File: config.mk
export PLATFORM = asap7
export DESIGN_NAME = pc_fetch_sequencer
export DESIGN_NICKNAME = d
export VERILOG_FILES = /design/src/rtl/pc_fetch_sequencer.sv
export SDC_FILE = /design/constraint.sdc
export NUM_CORES = 1
export LEC_CHECK = 0
export BUFFER_PORTS_ARGS = -buffer_cell BUFx2_ASAP7_75t_R
export CORE_MARGIN = 1
export CORE_UTILIZATION = 40
export CORNER = BC
export DETAILED_ROUTE_END_ITERATION = 8
export PLACE_DENSITY = 0.78
export SYNTH_ARGS = -nofsm -noshare
export SYNTH_HDL_FRONTEND = slang
export SYNTH_SLANG_ARGS = --single-unit
File: constraint.sdc
# times in ps, capacitances in fF
create_clock -name clk -period 555 [get_ports clk]
set_input_delay 166.5 -clock clk [delete_from_list [all_inputs] [get_ports clk]]
set_output_delay 166.5 -clock clk [all_outputs]
set_load 0.5 [all_outputs]
File: src/rtl/pc_fetch_sequencer.sv
// pc_fetch_sequencer: owns the program counter, fetches from instruction memory
// and hands the latched instruction to execute; supports stall, halt and fetch timeout.
`default_nettype none

module pc_fetch_sequencer #(
  parameter int PC_W     = 5,
  parameter int RESET_PC = 0,
  parameter int TIMEOUT  = 15
) (
  input  logic            clk,
  input  logic            rst,
  output logic            o_imem_req,
  output logic [PC_W-1:0] o_imem_addr,
  input  logic            i_imem_ack,
  input  logic [31:0]     i_instr_rdata,
  output logic            o_instr_valid,
  output logic [31:0]     o_instr_out,
  input  logic            i_exec_done,
  input  logic            i_br_taken,
  input  logic [PC_W-1:0] i_br_target,
  input  logic            i_stall,
  input  logic            i_halt_req,
  output logic [PC_W-1:0] o_pc,
  output logic            o_halted,
  output logic            o_fetch_err
);

  localparam logic [PC_W-1:0] c_RESET_PC = RESET_PC[PC_W-1:0];
  localparam logic [7:0]      c_TMO_LAST = 8'(TIMEOUT - 1);
  localparam logic [PC_W-1:0] c_PC_ONE   = {{(PC_W-1){1'b0}}, 1'b1};

  typedef enum logic [2:0] {
    S_IDLE  = 3'd0,
    S_FETCH = 3'd1,
    S_EXEC  = 3'd2,
    S_HALT  = 3'd3,
    S_ERROR = 3'd4
  } state_t;

  state_t          r_state;
  state_t          w_state_nxt;
  logic [PC_W-1:0] r_pc;
  logic [PC_W-1:0] w_pc_nxt;
  logic [7:0]      r_cnt;
  logic [7:0]      w_cnt_nxt;
  logic [31:0]     r_instr;
  logic [31:0]     w_instr_nxt;
  logic            r_imem_req;
  logic            r_instr_valid;
  logic            r_halted;
  logic            r_fetch_err;

  always_ff @(posedge clk or negedge rst) begin
    if (!rst) begin
      r_state       <= S_IDLE;
      r_pc          <= c_RESET_PC;
      r_cnt         <= 8'd0;
      r_instr       <= 32'd0;
      r_imem_req    <= 1'b0;
      r_instr_valid <= 1'b0;
      r_halted      <= 1'b0;
      r_fetch_err   <= 1'b0;
    end else begin
      r_state       <= w_state_nxt;
      r_pc          <= w_pc_nxt;
      r_cnt         <= w_cnt_nxt;
      r_instr       <= w_instr_nxt;
      // Status outputs are registered copies of the state being entered
      r_imem_req    <= (w_state_nxt == S_FETCH);
      r_instr_valid <= (w_state_nxt == S_EXEC);
      r_halted      <= (w_state_nxt == S_HALT);
      r_fetch_err   <= (w_state_nxt == S_ERROR);
    end
  end

  always_comb begin
    w_state_nxt = r_state;
    w_pc_nxt    = r_pc;
    w_cnt_nxt   = r_cnt;
    w_instr_nxt = r_instr;
    case (r_state)
      S_IDLE: begin
        if (i_halt_req)
          w_state_nxt = S_HALT;
        else if (!i_stall)
          w_state_nxt = S_FETCH;
      end
      S_FETCH: begin
        if (i_imem_ack) begin
          w_instr_nxt = i_instr_rdata;
          w_cnt_nxt   = 8'd0;
          w_state_nxt = S_EXEC;
        end else if (r_cnt == c_TMO_LAST) begin
          w_state_nxt = S_ERROR;
        end else begin
          w_cnt_nxt = r_cnt + 8'd1;
        end
      end
      S_EXEC: begin
        // A stalled exec_done is not accepted, so branch inputs are ignored too
        if (i_exec_done && !i_stall) begin
          w_pc_nxt    = i_br_taken ? i_br_target : (r_pc + c_PC_ONE);
          w_state_nxt = i_halt_req ? S_HALT : S_FETCH;
        end
      end
      default: ;
    endcase
  end

  assign o_imem_req    = r_imem_req;
  assign o_imem_addr   = r_pc;
  assign o_instr_valid = r_instr_valid;
  assign o_instr_out   = r_instr;
  assign o_pc          = r_pc;
  assign o_halted      = r_halted;
  assign o_fetch_err   = r_fetch_err;

endmodule

`default_nettype wire

==> results.yml, run 1 <==
layout:
  final.fill_count: 493
  post-route-util_pct: 52.3
  design_area_um2: 46.9
  fin_cells: 458
  register_area_um2: 19.7
  diodes: 0
  layout.nets: 431
  multi_input_area_um2: 13.1
  syn2layout_area_growth_pct: 28.7
  drive_gt1_share_pct: 37.9
sta:
  timing.clock.skew_ps: 5.09
  setup_ws_ps: 205
  timing.final.crit_share_pct: 63.1
  holdWs_ps: 42.3
  rsz0062_at_grt: "false"
  fin_tns_setup_ps: 0
  slew_headroom_pct: 47.7
  finalHoldViolCount: 0
  fmax_mhz: 2860
  setup_viol: 0
  slew_violations: 0
  period_needed_ps: 350
  worst_pin_slew_ps: 167
drt:
  via_per_inst: 5.67
  remaining_drc_errors: 0
  drtPass1Iterations: 4
  drt_iter0_markers: 51
  vias: 2598
  routedWlPerCell_um: 1.43
  wl_um: 655
  ant_nets: 0
floorplan:
  initial_core_util_pct: 40.6
  io_pins: 90
  dieArea_um2: 133
  die_w_um: 11.5
  core_region_area_um2: 89.8
  die_y_um: 11.5
  placementRows: 35
place:
  port_buffers: 89
  preCtsSetupSlack_ps: 170
  gp_congestion: 0.569
  dp_cells: 450
  dpl.hpwl_um: 512
  place_area_um2: 46.2
min_path:
  worstHoldStart: "r_cnt[7]$_DFFE_PN0P_"
  hold_path.class: "reg2reg"
  whs_endpoint: "r_cnt[7]$_DFFE_PN0P_"
  hold_depth: 1
grt:
  grt_max_degree: 53
  grt_pass1_wl_um: 1090
  grt_pass1_vias: 2465
  grtUsageTotal_pct: 6.08
  overflow: 0
logic_synthesis:
  yosysSeqAreaShare_pct: 54.1
  ys_ff_latch: 52
  syn_inst: 254
  syn_area_um2: 36.5
  synth.avg_cell_area_um2: 0.144
  yosys_warnings: 1
  yosysUniqueCellTypes: 27
worst_setup_path:
  cp_slowest_cell: "OR4x2"
  worst_path_dominant_cell_family: "simple AND/OR/NAND/NOR gates"
  cp_num_buf_inv: 3
  r2r-end: "o_instr_out[29]$_DFFE_PN0P_"
  r2r_slack_ps: 268
  r2r-start: "r_state[2]$_DFF_PN0_"
  critPathMaxStageDelay_ps: 74
  path_cells: "BUFx2, INVx1, OR4x2, BUFx3, NAND2x1, OA21x2"
  critPathKind: "in2reg"
  crit_fanout: 45
  rr_worst_depth: 5
  critPathLaunchType: "input port"
  cp.required_ps: 583
  arrival_ps: 379
  end_kind: "register"
clock_network:
  clock_latency_ps: 43
  post_cts_resized: 0
  clk_pin_slew_ps: 35
  postCtsSetupBuffers: 0
  clockBufferDepth: 2
  hold_buffers: 0
  htree_num_levels: 2
  tritoncts: "built"
  cts_sinks: 52
  cts-root-buf: "BUFx2"
  numCtsBuffers: 5
pwr:
  ir_worst_vdd_mv: 2.27
  static-leakage-power_nw: 23.6
  p_per_area_mw_per_mm2: 4690
  p_total_mw: 0.220
status:
  status: "complete, no violations"
flow_run:
  maxCapViolCount: 0
cells in the final DEF, fill, tap and decap left out, types with 2 or more instances in the layout:
master       instances
OAI21x1              2
AOI211x1             2
AO32x1               4
AO21x1               8
NAND2x1             36
AND4x1               6
AND2x2               3
NOR2x1               3
AND3x1               4
OR4x1                5
AOI21x1              5
OA211x2              3
INVx1               52
DFFASRHQNx1         52
BUFx2               94
OA21x2              36
TIEHIx1             52
OR3x1                7
INVx3                3
Yosys cell counts (all sizes together):
| library cell | count | area share [%] |
|---|---|---|
| AOI211 | 2 | 0.96 |
| TIEHI | 1 | 0.12 |
| AND2 | 3 | 0.72 |
| DFFASRHQN | 52 | 54 |
| OA211 | 3 | 0.96 |
| INV | 55 | 6.8 |
| NAND2 | 36 | 8.6 |
| OAI21 | 2 | 0.64 |
| AO31 | 1 | 0.64 |
| AO32 | 4 | 1.3 |
| XOR2 | 1 | 0.44 |
| OA21 | 36 | 10 |
| OR3 | 7 | 1.7 |
| AND3 | 4 | 0.96 |
| AND4 | 6 | 1.7 |
| OR5 | 1 | 0.32 |
| BUF | 15 | 3.1 |
| AO221 | 1 | 0.40 |
| NOR2 | 3 | 0.72 |
| AO21 | 8 | 1.9 |
| AOI21 | 5 | 1.6 |
| AO22 | 1 | 0.36 |
| OR2 | 1 | 0.24 |
| OR4 | 6 | 1.7 |
where the power goes:
| part | switching [mW] | internal, mW | leakage (nW) |
|---|---|---|---|
| Combinational | 0.0138 | 0.0165 | 16.8 |
| Sequential | 0.00373 | 0.114 | 6.22 |
| Clock | 0.0453 | 0.0271 | 0.560 |
worst reg2reg max path, stage delays in order (launching register included):
cell	delay (ps)
DFFASRHQNx1	65
INVx2	21
OR4x2	74
BUFx3	78
NAND2x1	18
OA21x2	17
flip-flops by register name, indices dropped and copies added (netlist names):
name,cells
o_halted,1
o_imem_addr,5
o_instr_valid,1
o_imem_req,1
r_state,3
o_instr_out,32
o_fetch_err,1
r_cnt,8
metal layers:
metal  up-vias  track usage [%]  routed length [µm]
M4          40             3.18                  78
M3         166             11.1                 290
M5           0             2.40                  35
M2        1370             13.4                 251
M1        1022                -                   -
M7           -                0                   0
M6           0                0                   0
kinds of logic after synthesis:
group                     after synthesis  synth area share, %
and+or+nand+nor                        67                 16.6
AOI/OAI and AO/OA                      63                 18.8
xor gates and xnor gates                1                0.440
buffers and inverters                  70                 9.92
other                                   1                0.120
DFF                                    52                 54.1
layout make-up:
cell class,count,area share [%]
clock buffers,6,1.27
clock inverters,2,0.342
inverters,55,5.28
multi-input cells,131,27.9
flip-flops and latches,52,42.0
well taps,70,4.35
tie cells,52,4.84
repair buffers,90,14.0
worst max path at each step:
stage                           from                           to  slack [ps]  depth (start not counted)
final                     i_imem_ack  o_instr_out[29]$_DFFE_PN0P_         205                          6
after CTS                 i_imem_ack      o_instr_valid$_DFF_PN0_         214                          6
after global placement    i_imem_ack      o_instr_valid$_DFF_PN0_         175                          6
after detailed placement  i_imem_ack      o_instr_valid$_DFF_PN0_         170                          6
after floorplan           i_imem_ack      o_instr_valid$_DFF_PN0_         264                          6
after global routing      i_imem_ack      o_instr_valid$_DFF_PN0_         211                          6
No activity file was read; power rests on OpenSTA's default activity.
==> inputs of run 2 (changes only) <==
Settings changed: PLACE_DENSITY 0.78 to 0.8.
Clock period 555 ps to 320 ps, I/O delays scaled along.
==> run 2 against run 1 <==
  * Final area about the same
  * Clock power is 69% higher
  * Hold slack got worse by 1.4 ps
  * First-iteration DRC count increased by 12%
  * Power rose by 72%
  * Critical endpoint is now o_instr_out[12]$_DFFE_PN0P_
==> results.yml, run 2 (same netlist as run 1, synthesis figures left out) <==
status:
  status: "complete, no violations"
drt:
  ant_nets: 0
  via_per_inst: 5.65
  vias: 2580
  routedWlPerCell_um: 1.47
  drtPass1Iterations: 2
  remaining_drc_errors: 0
  drt_iter0_markers: 57
  wl_um: 672
min_path:
  hold_path.class: "reg2reg"
floorplan:
  dieArea_um2: 133
  die_y_um: 11.5
  core_region_area_um2: 89.8
  io_pins: 90
  die_w_um: 11.5
  placementRows: 35
  initial_core_util_pct: 40.6
worst_setup_path:
  cp.required_ps: 348
  r2r-start: "r_state[1]$_DFF_PN0_"
  arrival_ps: 286
  critPathKind: "reg2reg"
  critPathLaunchType: "register"
  r2r_slack_ps: 61
  worstSetupStartpoint: "r_state[1]$_DFF_PN0_"
  crit_fanout: 69
  end_kind: "register"
  r2r-end: "o_instr_out[12]$_DFFE_PN0P_"
  critPathCapture: "o_instr_out[12]$_DFFE_PN0P_"
  rr_worst_depth: 5
clock_network:
  htree_num_levels: 2
  clockBufferDepth: 2
  clock_latency_ps: 41
  hold_buffers: 0
  numCtsBuffers: 5
  cts_sinks: 52
  postCtsSetupBuffers: 0
  clk_pin_slew_ps: 32
  tritoncts: "built"
  cts-root-buf: "BUFx2"
  post_cts_resized: 0
sta:
  period_needed_ps: 259
  setup_viol: 0
  timing.final.crit_share_pct: 80.9
  setup_ws_ps: 61.3
  fin_tns_setup_ps: 0
  timing.clock.skew_ps: 4.10
  finalHoldViolCount: 0
  slew_violations: 0
  rsz0062_at_grt: "false"
  holdWs_ps: 40.9
  worst_pin_slew_ps: 190
  fmax_mhz: 3870
  slew_headroom_pct: 40.7
pwr:
  clkPwrFrac_pct: 32.2
  p_total_mw: 0.378
  intPower_mw: 0.275
  ir_worst_vdd_mv: 2.41
  power_frac_seq_pct: 53.8
  p_per_area_mw_per_mm2: 8040
  switching_share_pct: 27.1
  static-leakage-power_nw: 23.7
  netSwitchingPower_mw: 0.103
  p_comb_share_pct: 14.0
layout:
  largest_reg_flops: 32
  multi_input_area_um2: 13.1
  layout.nets: 431
  final.fill_count: 472
  most-common-layout-cells: "94 x BUFx2, 52 x INVx1, 52 x DFFASRHQNx1, 52 x TIEHIx1"
  final_common_cell: "BUFx2"
  design_area_um2: 47.0
  syn2layout_area_growth_pct: 28.8
  post-route-util_pct: 52.3
  fin_cells: 457
  register_area_um2: 19.7
  drive_gt1_share_pct: 37.7
  diodes: 0
place:
  place_area_um2: 46.2
  gp_congestion: 0.565
  dpl.hpwl_um: 510
  preCtsSetupSlack_ps: 59.4
  port_buffers: 89
  dp_cells: 450
flow_run:
  maxCapViolCount: 0
grt:
  grtUsageTotal_pct: 6.23
  grt_max_degree: 70
  grt_pass1_wl_um: 1130
  top_usage_layer: "M2"
  overflow: 0
  m4_usage_pct: 3.21
  m2_usage_pct: 13.4
  m3_usage_pct: 11.6
  grt_pass1_vias: 2508
## run 2: cell count changes in the layout (fill, tap and decap cells not counted), sizes merged
cell | previous run | this run
INV | 57 | 55
BUF | 96 | 97
## run 2: power groups by stage
| stage | logic [mW] | registers, mW | clock network [mW] |
|---|---|---|---|
| floorplan | 0.0255 | 0.208 | 0 |
| global placement | 0.0525 | 0.209 | 0 |
| detailed placement | 0.0530 | 0.209 | 0 |
| CTS | 0.0530 | 0.203 | 0.123 |
| global route | 0.0562 | 0.204 | 0.130 |
| finish | 0.0527 | 0.203 | 0.122 |
## run 2: layer usage
| metal | vias to the layer above | wire length, µm |
|---|---|---|
| M4 | 42 | 79 |
| M6 | 0 | 0 |
| M7 | - | 0 |
| M2 | 1356 | 246 |
| M3 | 161 | 303 |
| M5 | 0 | 42 |
| M1 | 1021 | - |
## run 2: worst min-delay path by stage
| stage | cells after the start | end | from |
|---|---|---|---|
| 4_1_cts | 1 | r_cnt[7]$_DFFE_PN0P_ | r_cnt[7]$_DFFE_PN0P_ |
| 5_1_grt | 1 | r_cnt[7]$_DFFE_PN0P_ | r_cnt[7]$_DFFE_PN0P_ |
| 2_1_floorplan | 1 | r_cnt[7]$_DFFE_PN0P_ | r_cnt[7]$_DFFE_PN0P_ |
| 6_report | 1 | r_cnt[7]$_DFFE_PN0P_ | r_cnt[7]$_DFFE_PN0P_ |
| 3_5_place_dp | 1 | r_cnt[7]$_DFFE_PN0P_ | r_cnt[7]$_DFFE_PN0P_ |
| 3_3_place_gp | 1 | r_cnt[7]$_DFFE_PN0P_ | r_cnt[7]$_DFFE_PN0P_ |
## run 2: worst max-delay path, stage by stage, from the launching register on
cell and delay (ps):
DFFASRHQNx1 64, INVx3 17, OR4x2 36, BUFx6f 20, NAND2x1 29, OA21x2 19
## run 2: cell type report
type                       instances  share of cell area (%)
clock buffer                       7                    1.52
inverter                          55                    5.28
multi-input combinational        131                    27.9
sequential                        52                    42.0
tap                               70                    4.35
tie                               52                    4.84
timing repair buffer              90                    14.1
==> inputs of run 3 (changes only) <==
Settings changed: PLACE_DENSITY 0.8 to 0.78.
Clock period 320 ps to 240 ps, I/O delays scaled along.
==> run 3 against run 2 <==
  * Global-route usage up 0.12 points
  * Utilization up 0.58 points
  * Sequential power rose by 33%
  * Final area grew 1.1%
  * Die area unchanged
  * Via count rose by 2.9%
  * Power grew 45%
  * Non-clock buffer count increased by 2
==> results.yml, run 3 (same netlist as run 1, synthesis figures left out) <==
drt:
  remaining_drc_errors: 0
  ant_nets: 0
  routedWlPerCell_um: 1.48
  vias: 2655
  via_per_inst: 5.77
  drt_iter0_markers: 73
  drtPass1Iterations: 3
  wl_um: 683
worst_setup_path:
  rr_worst_depth: 5
  critPathLaunchType: "register"
  worstSetupStartpoint: "r_state[2]$_DFF_PN0_"
  r2r-end: "o_instr_out[21]$_DFFE_PN0P_"
  crit_fanout: 31
  path_cells: "INVx2, OR4x2, BUFx3, NAND2x1, OA21x2"
  arrival_ps: 240
  worst_path_dominant_cell_family: "flip-flops"
  critPathCapture: "o_instr_out[21]$_DFFE_PN0P_"
  r2r_slack_ps: 29
  critPathMaxStageDelay_ps: 64
  cp_num_buf_inv: 2
  crit_cells: 5
  cp.required_ps: 269
  r2r-start: "r_state[2]$_DFF_PN0_"
  critPathKind: "reg2reg"
  end_kind: "register"
  cp_slowest_cell: "DFFASRHQNx1"
pwr:
  switching_share_pct: 25.8
  p_per_area_mw_per_mm2: 11500
  static-leakage-power_nw: 24.3
  intPower_mw: 0.405
  ir_worst_vdd_mv: 4.45
  p_total_mw: 0.546
  netSwitchingPower_mw: 0.141
  power_frac_seq_pct: 49.6
  clkPwrFrac_pct: 37.3
  p_comb_share_pct: 13.1
layout:
  design_area_um2: 47.5
  largest_reg_flops: 32
  drive_gt1_share_pct: 38.2
  diodes: 0
  final_common_cell: "BUFx2"
  post-route-util_pct: 52.9
  syn2layout_area_growth_pct: 30.2
  layout.nets: 433
  most-common-layout-cells: "94 x BUFx2, 52 x INVx1, 52 x DFFASRHQNx1, 52 x TIEHIx1"
grt:
  grtUsageTotal_pct: 6.35
  grt_pass1_wl_um: 1130
  grt_max_degree: 39
  overflow: 0
  grt_pass1_vias: 2576
place:
  place_area_um2: 46.5
  gp_congestion: 0.581
  dpl.hpwl_um: 549
  port_buffers: 89
floorplan:
  placementRows: 35
  core_region_area_um2: 89.8
  io_pins: 90
  die_w_um: 11.5
  dieArea_um2: 133
  initial_core_util_pct: 40.6
  die_y_um: 11.5
clock_network:
  postCtsSetupBuffers: 0
  cts_sinks: 52
  numCtsBuffers: 5
  hold_buffers: 0
  tritoncts: "built"
  clockBufferDepth: 2
  post_cts_resized: 0
  clk_pin_slew_ps: 33
  cts-root-buf: "BUFx2"
  clock_latency_ps: 42
  htree_num_levels: 2
sta:
  timing.clock.skew_ps: 4.54
  fmax_mhz: 4730
  setup_viol: 0
  worst_pin_slew_ps: 93.7
  period_needed_ps: 211
  slew_headroom_pct: 70.7
  rsz0062_at_grt: "false"
  slew_violations: 0
  timing.final.crit_share_pct: 88.1
  finalHoldViolCount: 0
  fin_tns_setup_ps: 0
min_path:
  hold_path.class: "in2async"
flow_run:
  maxCapViolCount: 0
status:
  status: "complete, no violations"
-- run 3: changes by cell type in the layout (fill, tap and decap cells not counted) --
cell / change
BUFx12: +2
BUFx3: +1
BUFx6f: +1
BUFx8: -1
-- run 3: cell type report --
type | count | area, µm²
Tie cell | 52 | 2.27
Sequential cell | 52 | 19.7
Multi-Input combinational cell | 131 | 13.1
Inverter | 55 | 2.48
Timing Repair Buffer | 92 | 6.87
Fill cell | 462 | 42.3
Clock buffer | 8 | 1.01
Tap cell | 70 | 2.04
-- run 3: per-layer routing --
layer / global-route usage [%] / wire (µm) / vias to the layer above
M7: 0 / 0 / -
M3: 11.8 / 309 / 190
M1: - / - / 1026
M4: 3.48 / 93 / 39
M6: 0 / 0 / 0
M2: 13.5 / 243 / 1400
M5: 2.65 / 37 / 0
-- run 3: power groups by stage --
| stage | Sequential (mW) | Clock (mW) | Combinational [mW] |
|---|---|---|---|
| detailed placement | 0.279 | 0 | 0.0717 |
| CTS | 0.271 | 0.208 | 0.0718 |
| finish | 0.271 | 0.204 | 0.0713 |
| global placement | 0.279 | 0 | 0.0709 |
| floorplan | 0.277 | 0 | 0.0340 |
| global route | 0.272 | 0.216 | 0.0759 |
-- run 3: worst min-delay path by stage --
stage                             endpoint  depth (start not counted)
2_1_floorplan         r_cnt[7]$_DFFE_PN0P_                          1
3_3_place_gp          r_cnt[7]$_DFFE_PN0P_                          1
3_5_place_dp          r_cnt[7]$_DFFE_PN0P_                          1
4_1_cts        o_instr_out[17]$_DFFE_PN0P_                          1
5_1_grt        o_instr_out[19]$_DFFE_PN0P_                          1
6_report       o_instr_out[15]$_DFFE_PN0P_                          1
-- run 3: per-stage QoR --
stage,setup WS (ps),hold WS (ps),std cells
after global placement,20.8,40.1,452
final,28.5,35.0,460
after floorplan,43.5,38.6,305
after global routing,26.9,34.6,460
after CTS,31.7,37.0,460
after detailed placement,19.0,40.3,452
